==> config.mk <==
export PLATFORM = ihp-sg13g2
export DESIGN_NAME = result_collector_flat
export DESIGN_NICKNAME = d
export VERILOG_FILES = /design/src/rtl/result_collector_pkg.sv /design/src/rtl/result_collector_if.sv /design/src/rtl/result_collector_nonce_fifo.sv /design/src/rtl/result_collector.sv /design/src/flat_wrapper.sv
export SDC_FILE = /design/constraint.sdc
export NUM_CORES = 1
export LEC_CHECK = 0
export BUFFER_PORTS_ARGS = -buffer_cell sg13g2_buf_4
export CAP_MARGIN = 20
export CORE_UTILIZATION = 48
export DETAILED_ROUTE_END_ITERATION = 16
export HOLD_SLACK_MARGIN = 0.1
export PLACE_DENSITY = 0.67
export SYNTH_ARGS = -nofsm -noshare
export SYNTH_HDL_FRONTEND = slang
export SYNTH_HIERARCHICAL = 1
export SYNTH_SLANG_ARGS = --single-unit
==> constraint.sdc <==
create_clock -name clk -period 3.7 [get_ports clk]
set_input_delay 0.185 -clock clk [delete_from_list [all_inputs] [get_ports clk]]
set_output_delay 0.185 -clock clk [all_outputs]
set_load 0.02 [all_outputs]
==> src/rtl/result_collector_pkg.sv <==
// Shared definitions for the result collector: FSM state codes and default
// parameter values used by the collector, its nonce FIFO and the bus interface.
package result_collector_pkg;

  localparam int DEF_DEPTH   = 4;
  localparam int DEF_NONCE_W = 32;
  localparam int DEF_HIT_W   = 8;

  localparam int STATE_W = 2;

  localparam logic [STATE_W-1:0] ST_IDLE      = 2'd0;
  localparam logic [STATE_W-1:0] ST_MINING    = 2'd1;
  localparam logic [STATE_W-1:0] ST_EXHAUSTED = 2'd2;

endpackage

==> src/rtl/result_collector_if.sv <==
// Result/nonce bus between the hashing core, the collector and the nonce consumer.
// master = producer/consumer side, slave = the collector.
interface result_collector_if #(
  parameter int NONCE_W = result_collector_pkg::DEF_NONCE_W,
  parameter int HIT_W   = result_collector_pkg::DEF_HIT_W
);

  logic               resultValid;
  logic               success;
  logic               newBlockIn;
  logic [NONCE_W-1:0] nonceOut;
  logic               nonceValid;
  logic               nonceReady;
  logic               overflow;
  logic               exhausted;
  logic [HIT_W-1:0]   hitCount;
  logic               blockActive;

  modport master (
    output resultValid, success, newBlockIn, nonceReady,
    input  nonceOut, nonceValid, overflow, exhausted, hitCount, blockActive
  );

  modport slave (
    input  resultValid, success, newBlockIn, nonceReady,
    output nonceOut, nonceValid, overflow, exhausted, hitCount, blockActive
  );

endinterface

==> src/rtl/result_collector_nonce_fifo.sv <==
// Show-ahead FIFO of winning nonce indices. A push refused because the FIFO is
// full (and not popping this cycle) is silently dropped; the caller flags it.
module nonce_fifo #(
  parameter int DEPTH   = result_collector_pkg::DEF_DEPTH,
  parameter int NONCE_W = result_collector_pkg::DEF_NONCE_W
) (
  input  logic               clk,
  input  logic               rst,
  input  logic               push,
  input  logic [NONCE_W-1:0] din,
  input  logic               pop,
  output logic [NONCE_W-1:0] dout,
  output logic               valid,
  output logic               full
);

  localparam int AW = $clog2(DEPTH);
  localparam int CW = AW + 1;
  localparam logic [CW-1:0] FULL_COUNT = CW'(DEPTH);

  logic [NONCE_W-1:0] mem [DEPTH];
  logic [AW-1:0]      wr_ptr;
  logic [AW-1:0]      rd_ptr;
  logic [CW-1:0]      count;
  logic               empty;
  logic               do_push;
  logic               do_pop;

  assign empty = (count == '0);
  assign full  = (count == FULL_COUNT);
  assign valid = !empty;

  // A full FIFO still accepts a push when the head leaves in the same cycle.
  assign do_pop  = pop && !empty;
  assign do_push = push && (!full || do_pop);

  // Forcing zero while empty keeps the output defined without clearing storage.
  assign dout = empty ? '0 : mem[rd_ptr];

  // NOTE: storage has no reset; occupancy is tracked by count/pointers, so stale
  // words are never observed and the array can map onto plain RAM/flops.
  always_ff @(posedge clk) begin
    if (do_push) begin
      mem[wr_ptr] <= din;
    end
  end

  always_ff @(posedge clk or negedge rst) begin
    if (!rst) begin
      wr_ptr <= '0;
      rd_ptr <= '0;
      count  <= '0;
    end else begin
      if (do_push) begin
        wr_ptr <= wr_ptr + AW'(1);
      end
      if (do_pop) begin
        rd_ptr <= rd_ptr + AW'(1);
      end
      case ({do_push, do_pop})
        2'b10:   count <= count + CW'(1);
        2'b01:   count <= count - CW'(1);
        default: count <= count;
      endcase
    end
  end

endmodule

==> src/rtl/result_collector.sv <==
// Collects hash results for the current block: numbers each result, queues the
// indices of winning results, and keeps per-block hit/overflow/exhaustion status.
module result_collector
  import result_collector_pkg::*;
#(
  parameter int DEPTH   = DEF_DEPTH,
  parameter int NONCE_W = DEF_NONCE_W,
  parameter int HIT_W   = DEF_HIT_W
) (
  input  logic               clk,
  input  logic               rst,
  result_collector_if.slave  bus
);

  localparam logic [HIT_W-1:0] HIT_MAX = {HIT_W{1'b1}};

  logic [STATE_W-1:0] state;
  logic [NONCE_W-1:0] counter;
  logic               overflow;
  logic               exhausted;
  logic [HIT_W-1:0]   hit_count;

  logic               accept;
  logic               wrap;
  logic [NONCE_W-1:0] index;
  logic               push;
  logic               pop;
  logic               drop;
  logic [HIT_W-1:0]   hit_base;
  logic [HIT_W-1:0]   hit_next;

  logic [NONCE_W-1:0] fifo_dout;
  logic               fifo_valid;
  logic               fifo_full;

  // NOTE: every always_comb output gets a value on every path (defaults first),
  // so no latches can be inferred when branches are added later.
  always_comb begin
    accept   = 1'b0;
    wrap     = 1'b0;
    index    = counter;
    push     = 1'b0;
    pop      = 1'b0;
    drop     = 1'b0;
    hit_base = hit_count;
    hit_next = hit_count;

    // Outside MINING only a block-opening result is looked at.
    accept = bus.resultValid && (bus.newBlockIn || (state == ST_MINING));
    if (bus.newBlockIn) begin
      index    = '0;
      hit_base = '0;
    end
    wrap = accept && !bus.newBlockIn && (counter == '1);
    push = accept && bus.success;
    pop  = fifo_valid && bus.nonceReady;
    drop = push && fifo_full && !pop;

    if (bus.success && (hit_base != HIT_MAX)) begin
      hit_next = hit_base + HIT_W'(1);
    end else begin
      hit_next = hit_base;
    end
  end

  // NOTE: sequential state uses non-blocking assignments only, so every flop
  // samples the pre-edge value of every other flop regardless of statement order.
  always_ff @(posedge clk or negedge rst) begin
    if (!rst) begin
      state     <= ST_IDLE;
      counter   <= '0;
      overflow  <= 1'b0;
      exhausted <= 1'b0;
      hit_count <= '0;
    end else if (accept) begin
      hit_count <= hit_next;
      if (bus.newBlockIn) begin
        // Result 0 of the new block is processed on the same edge as the clear,
        // so a drop of result 0 itself still counts against the new block.
        state     <= ST_MINING;
        counter   <= NONCE_W'(1);
        overflow  <= drop;
        exhausted <= 1'b0;
      end else begin
        counter  <= counter + NONCE_W'(1);
        overflow <= overflow | drop;
        if (wrap) begin
          state     <= ST_EXHAUSTED;
          exhausted <= 1'b1;
        end
      end
    end
  end

  nonce_fifo #(
    .DEPTH   (DEPTH),
    .NONCE_W (NONCE_W)
  ) u_fifo (
    .clk   (clk),
    .rst   (rst),
    .push  (push),
    .din   (index),
    .pop   (pop),
    .dout  (fifo_dout),
    .valid (fifo_valid),
    .full  (fifo_full)
  );

  assign bus.nonceOut    = fifo_dout;
  assign bus.nonceValid  = fifo_valid;
  assign bus.overflow    = overflow;
  assign bus.exhausted   = exhausted;
  assign bus.hitCount    = hit_count;
  assign bus.blockActive = (state == ST_MINING) || (state == ST_EXHAUSTED);

endmodule

==> src/flat_wrapper.sv <==
// flat-port wrapper written by rule: the top's interface ports become plain ports
module result_collector_flat import result_collector_pkg::*;
#(
  parameter int DEPTH   = DEF_DEPTH,
  parameter int NONCE_W = DEF_NONCE_W,
  parameter int HIT_W   = DEF_HIT_W
)
  (clk, rst, bus_resultValid, bus_success, bus_newBlockIn, bus_nonceReady, bus_nonceOut, bus_nonceValid, bus_overflow, bus_exhausted, bus_hitCount, bus_blockActive);
  result_collector_if #(.NONCE_W(NONCE_W), .HIT_W(HIT_W)) bus_i ();
  input  logic clk;
  input  logic rst;
  input wire logic [$bits(bus_i.resultValid)-1:0] bus_resultValid;
  input wire logic [$bits(bus_i.success)-1:0] bus_success;
  input wire logic [$bits(bus_i.newBlockIn)-1:0] bus_newBlockIn;
  input wire logic [$bits(bus_i.nonceReady)-1:0] bus_nonceReady;
  output wire logic [$bits(bus_i.nonceOut)-1:0] bus_nonceOut;
  output wire logic [$bits(bus_i.nonceValid)-1:0] bus_nonceValid;
  output wire logic [$bits(bus_i.overflow)-1:0] bus_overflow;
  output wire logic [$bits(bus_i.exhausted)-1:0] bus_exhausted;
  output wire logic [$bits(bus_i.hitCount)-1:0] bus_hitCount;
  output wire logic [$bits(bus_i.blockActive)-1:0] bus_blockActive;
  assign bus_i.resultValid = bus_resultValid;
  assign bus_i.success = bus_success;
  assign bus_i.newBlockIn = bus_newBlockIn;
  assign bus_i.nonceReady = bus_nonceReady;
  assign bus_nonceOut = bus_i.nonceOut;
  assign bus_nonceValid = bus_i.nonceValid;
  assign bus_overflow = bus_i.overflow;
  assign bus_exhausted = bus_i.exhausted;
  assign bus_hitCount = bus_i.hitCount;
  assign bus_blockActive = bus_i.blockActive;
  result_collector #(.DEPTH(DEPTH), .NONCE_W(NONCE_W), .HIT_W(HIT_W)) u_core (.clk(clk), .rst(rst), .bus(bus_i));
endmodule
Word level (Yosys, flattened, before mapping)
Memories as Yosys holds them, arrays and structs flattened. Cells that the tools add are included. Widths: inputs -> output; s select.

Memories kept: 1. Bits in writable memories: 128. Input bits: 6. Register bits: 51. Logic and storage cells: 57. Memory bits (read-only): 0. Latch bits: 0.

Eq/ne operators: 7. Reduce and logical (&&, ||, !) cells: 21. Bitwise operators: 1. Shift-type cells: 0. Order comparisons: 0. Divide/modulo/power cells: 0. $add $sub $neg: 6. Multiplexer cells: 13. $mul: 0.

Memory list: u_core.u_fifo.mem (words 4, bits a word 32, rd ports 1, clocked after Yosys merged registers in 0, wr ports 1, RTL line result_collector_nonce_fifo.sv:21) `logic [NONCE_W-1:0] mem [DEPTH];`.

Operators with widths (count): $mux 32 (3); $add 32x1->32 const B (1); $eq 32x32->1 const B (1); $mux 8 (2); $logic_and 1x1->1 (10); $add 8x1->8 const B (1); $ne 8x8->1 const B (1); $pmux 3 s2 (1); $mux 1 (5); $add 2x1->2 const B (2); $eq 2x1->1 const B (2); $eq 2x2->1 const B (2); $logic_not 1->1 (4); $mux 2 (2); $reduce_bool 2->1 (2); $add 3x1->3 const B (1); $eq 3x3->1 const B (1); $logic_not 3->1 (1); $logic_or 1x1->1 (3); $sub 3x1->3 const B (1); $reduce_and 2->1 (1); $or 1x1->1 (1).

Depth between registers and ports, before layout
Depth in word-level cells: 8. Gate-level depth with buffers: 12.

Modules after synthesis
Netlist, hierarchy kept.

By module, submodules not included: nonce_fifo (seq. area each 6613.5 um^2, cells each 400, area an instance 11652.0 um^2, instances 1); result_collector (seq. area each 2106.5 um^2, cells each 323, area an instance 4730.1 um^2, instances 1).

Worst setup path before layout
OpenSTA, ideal clock, no wires.

Path type: register -> register. Start: register u_core.u_fifo.count[0]. End: memory u_core/u_fifo/mem[3][25] (netlist bit). Period minus slack after synthesis: 1.604 ns. Stages on the path, launching flop included: 13. Arrival time: 1.484 ns. Data required time: 3.580 ns. Setup slack: 2.096 ns. Library setup time: 0.120 ns. Cell sequence: dfrbpq_1 > buf_16 > nor3_1 > buf_1 > buf_1 > inv_1 > and2_1 > nor2b_2 > a21oi_2 > and2_2 > buf_16 > buf_16 > mux2_1.

Longest elaborated chain between the ends: 8. Elaborated cells between the ends (all ways): 10. Those cells by class: 1 x eq/ne; 2 x mux; 7 x reduce/logical.

RTL lines: start: declaration (RTL line result_collector_nonce_fifo.sv:24) `logic [CW-1:0] count;`; start signal: assignment (RTL line result_collector_nonce_fifo.sv:61) `2'b10: count <= count + CW'(1);`; start signal: assignment (RTL line result_collector_nonce_fifo.sv:62) `2'b01: count <= count - CW'(1);`; start signal: assignment (RTL line result_collector_nonce_fifo.sv:63) `default: count <= count;`; $logic_not 3->1 (RTL line result_collector_nonce_fifo.sv:29) `assign empty = (count == '0);`; $logic_not 1->1 (RTL line result_collector_nonce_fifo.sv:31) `assign valid = !empty;`; via bus_nonceValid (RTL line flat_wrapper.sv:17) `output wire logic [$bits(bus_i.nonceValid)-1:0] bus_nonceValid;`; $logic_and 1x1->1 (RTL line result_collector.sv:56) `pop = fifo_valid && bus.nonceReady;`; via u_core.pop (RTL line result_collector.sv:27) `logic pop;`; $logic_and 1x1->1 (RTL line result_collector_nonce_fifo.sv:34) `assign do_pop = pop && !empty;`; $logic_or 1x1->1 (RTL line result_collector_nonce_fifo.sv:35) `assign do_push = push && (!full || do_pop);`; $logic_and 1x1->1 (RTL line result_collector_nonce_fifo.sv:35); $mux 1 (RTL line result_collector_nonce_fifo.sv:43) `if (do_push) begin`; $mux 1 (implied by the code) (RTL line result_collector_nonce_fifo.sv:44) `mem[wr_ptr] <= din;`; end: declaration (RTL line result_collector_nonce_fifo.sv:21).

The timed path passes the listed nets, and every way through them passes these cells.

Final worst setup path
Start: input port bus_newBlockIn. End: memory u_core/u_fifo/mem[1][12] (netlist bit).

Longest elaborated chain between the ends: 6. Elaborated cells between the ends (all ways): 7. Those cells by class: 3 x mux; 4 x reduce/logical.

RTL lines: start: declaration (RTL line flat_wrapper.sv:14) `input wire logic [$bits(bus_i.newBlockIn)-1:0] bus_newBlockIn;`; $logic_or 1x1->1 (RTL line result_collector.sv:49) `accept = bus.resultValid && (bus.newBlockIn || (state == ST_MINING));`; $logic_and 1x1->1 (RTL line result_collector.sv:49); $logic_and 1x1->1 (RTL line result_collector.sv:55) `push = accept && bus.success;`; via u_core.push (RTL line result_collector.sv:26) `logic push;`; $logic_and 1x1->1 (RTL line result_collector_nonce_fifo.sv:35); $mux 1 (RTL line result_collector_nonce_fifo.sv:43); $mux 1 (implied by the code) (RTL line result_collector_nonce_fifo.sv:44).

The timed path passes the listed nets, and every way through them passes these cells.

==> metrics.md <==
| Metric | Value |
|---|---|
| # resized after CTS | `0` |
| CTS buffer count | `49` |
| YS warnings | `5` |
| Iteration-0 DRC Markers | `roughly 220` |
| Min-Delay Path Class | `input port to register` |
| Worst slew pin tran | `0.506 ns` |
| Max-fanout violation count | `1` |
| Hpwl dp | `19.3 mm` |
| DR vias/cell | `5.87` |
| DIE HEIGHT | `220 um` |
| Dpl cell area | `17500 um^2` |
| Synth area leader | `dfrbpq_1` |
| Core Region | `33400 um^2` |
| Max VDD drop | `2.52 mV` |
| RSZ-0062 raised after global routing | `false` |
| Post-route design area | `19200 um^2` |
| Area Growth Syn to Fin | `17.1%` |
| Gpl congestion | `approximately 0.46` |
| Worst-path clk slew | `0.03 ns` |
| Failing checks | `max-fanout violations` |
| Worst Path Arrival | `2.52 ns` |
| Largest net degree at the start of global routing | `17` |
| Via count | `5734` |
| Htree depth | `5` |
| Number of routed nets with antenna violations | `0` |
| Clock Tree Root | `buf_8` |
| Max incr delay on CP | `0.35 ns` |
| Status | `finished with violations` |
| Site row count | `48` |
| Pleak | `1.01 uW` |
| Count of different cell masters after synthesis | `38` |
| Avg Cell Area, Syn | `between 20 and 25 um^2` |
| Ranking of synthesized cells by area | `dfrbpq_1, mux2_1, mux4_1, nor2b_1, buf_16` |
| Tap Count | `0` |
| Die width | `220 um` |
| Max Buffers Root-to-Sink | `3` |
| Critical path type | `input port to register` |
| Commonest cells post-synth | `dfrbpq_1, mux2_1, nor2b_1` |
| GRT Residual Overflow | `0` |
| Nets | `between 900 and 1000` |
| Netlist Area Pre-Place | `16400 um^2` |
| Vias in the first global route | `approximately 6200` |
| Count leader, synth | `dfrbpq_1` |
| Max Cap Viol | `0` |
| Ant. Diodes | `0` |
| Final TNS setup | `0 ns` |
| Clock period minus worst slack | `2.26 ns` |
| Total GRT Usage | `7.41%` |
| Cells after synthesis | `723` |
| CP Max Fanout | `8` |
| CP max stage cell | `dlygate4sd3_1` |
| Final setup vio count | `0` |
| Detailed Routing Iterations Pass 1 | `4` |
| DR DRC count | `0` |
| Dominant synthesized flop cell | `dfrbpq_1` |
| Die area | `a little under 50000 um^2` |
| Synthesis-stage register bit count | `178` |
| Clk Latency, worst-skew pair | `0.39 ns` |
| Worst slew margin | `around 80%` |
| Post-synthesis sequential area ratio | `53.2%` |
| Fin crit share | `61.2%` |
| Share of the synthesized area in the top cell type | `53.2%` |
| Clock skew | `0.0240 ns` |
| Max-slew violations | `0` |
| Initial antenna violation count | `0` |
| Avg WL per Cell | `26.8 um` |
| Initial core utilization | `between 40% and 50%` |
| Crit path required time | `~4.0 ns` |
| Clk sinks | `178` |
| Startpoint Class | `input port` |
| Total wire length | `between 20 and 30 mm` |
| Final hold viol count | `0` |
| CTS tree | `done` |
| Setup crit end kind | `register` |
| Fillers | `approximately 1700` |
| PortBufs | `49` |
| P per Cell Area | `318 nW/um^2` |
| IO Count | `50` |
| Fraction of layout cells with a size suffix above 1 | `11.2%` |
| Global-route wire length before repair | `41.6 mm` |
| Fmax | `~440 MHz` |
| CP Cell Sequence | `dlygate4sd3_1 -> buf_4 -> inv_1 -> a21oi_1 -> nand2_1 -> inv_1 -> nand2_1 -> a21oi_2 -> nor2b_2 -> buf_1 -> buf_1 -> mux2_1` |
## cell usage in the layout, fill, tap and decap left out, drive strengths merged, types with 4 or more instances in the layout
master	synthesis	layout
nand3	29	29
nand4	13	13
a21oi	13	13
nor3	12	12
dlygate4sd3	0	4
nor2b	62	62
dfrbpq	178	178
nor4	9	9
or4	6	6
nor2	35	35
buf	48	157
mux2	141	141
mux4	32	32
nand2b	6	6
a21o	5	5
tiehi	1	128
nand2	48	48
and4	6	6
o21ai	30	30
and2	7	7
inv	21	35
xor2	14	14
## power breakdown
group | switching (uW) | internal, uW
Sequential | 115 | 2920
Clock | 625 | 1290
Combinational | 433 | 699
## flip-flops by register name, summed over array words and instances, names as in the netlist
register	flops
u_core/u_fifo/rd_ptr	2
u_core/u_fifo/count	3
u_core/u_fifo/wr_ptr	2
u_core/state	2
u_core/bus.overflow	1
u_core/counter	32
u_core/u_fifo/mem	128
u_core/bus.hitCount	8
## final cells by class
| class | instances | area [um^2] | area share [%] |
|---|---|---|---|
| tie | 128 | 929 | 4.84 |
| multi-input combinational | 475 | 6630 | 34.6 |
| inverter | 21 | 114 | 0.596 |
| sequential | 178 | 8720 | 45.5 |
| timing repair buffer | 112 | 1200 | 6.28 |
| clock inverter | 14 | 76.2 | 0.397 |
| clock buffer | 49 | 1500 | 7.84 |
## critical path: cells and delay by family
family | cells | cell delay (ns)
AOI/OAI and AO/OA | 2 | 0.37
muxes | 1 | 0.21
and+or+nand+nor | 3 | 0.56
buffers and inverters | 6 | 1.19
## repair_timing
item                                   in CTS  in global routing
setup buffers                               0                  0
endpoints found under the hold margin      13                  0
hold buffers                                4                  0
## routing by layer
metal   up-vias  wire length (um)  share of wire (%)  track usage [%]
Metal1     3100                 -                  -                -
Metal2     2578             14000                 53             18.0
Metal3       56             11800                 45             12.1
Metal4        0               367                1.4           0.0638
Metal5        -                 0                  0                0
## per-stage QoR
stage / cells / power [uW] / util, % / setup WS [ns] / hold WS [ns]
5_1_grt: 977 / 6300 / 57.3 / 1.19 / 0.122
3_5_place_dp: 910 / 4200 / 52.4 / 1.40 / 0.288
3_3_place_gp: 910 / 4190 / 52.4 / 1.46 / 0.285
2_1_floorplan: 850 / 4040 / - / 2.10 / 0.272
4_1_cts: 977 / 6130 / 57.3 / 1.40 / 0.144
6_report: 977 / 6090 / 57.3 / 1.44 / 0.167
## logic make-up after synthesis
group / count (synthesis) / synth area share [%]
AO/OA/AOI/OAI: 50 / 2.93
XOR/XNOR: 16 / 1.42
buffers and inverters: 69 / 6.27
flip-flops: 178 / 53.2
multiplexers: 173 / 23.1
other: 1 / 0.0443
AND/OR/NAND/NOR: 236 / 13.0
## worst paths after layout
path                                                      from                                  to  slack (ns)  depth (start not counted)
worst max register to register     u_core/state[1]$_DFFE_PN0P_  u_core/u_fifo/mem[1][12]$_DFFE_PP_        1.49                         10
worst max-delay path                            bus_newBlockIn  u_core/u_fifo/mem[1][12]$_DFFE_PP_        1.44                         12
worst min-delay path                            bus_nonceReady  u_core/u_fifo/count[0]$_DFFE_PN0P_        0.17                          4
max in group asynchronous                                  rst      u_core/counter[27]$_DFFE_PN0P_        2.49                          5
worst min register to register  u_core/counter[11]$_DFFE_PN0P_      u_core/counter[11]$_DFFE_PN0P_        0.30                          2
min in group asynchronous                                  rst  u_core/u_fifo/count[2]$_DFFE_PN0P_        0.38                          2
(Power assumes the default switching activity.)
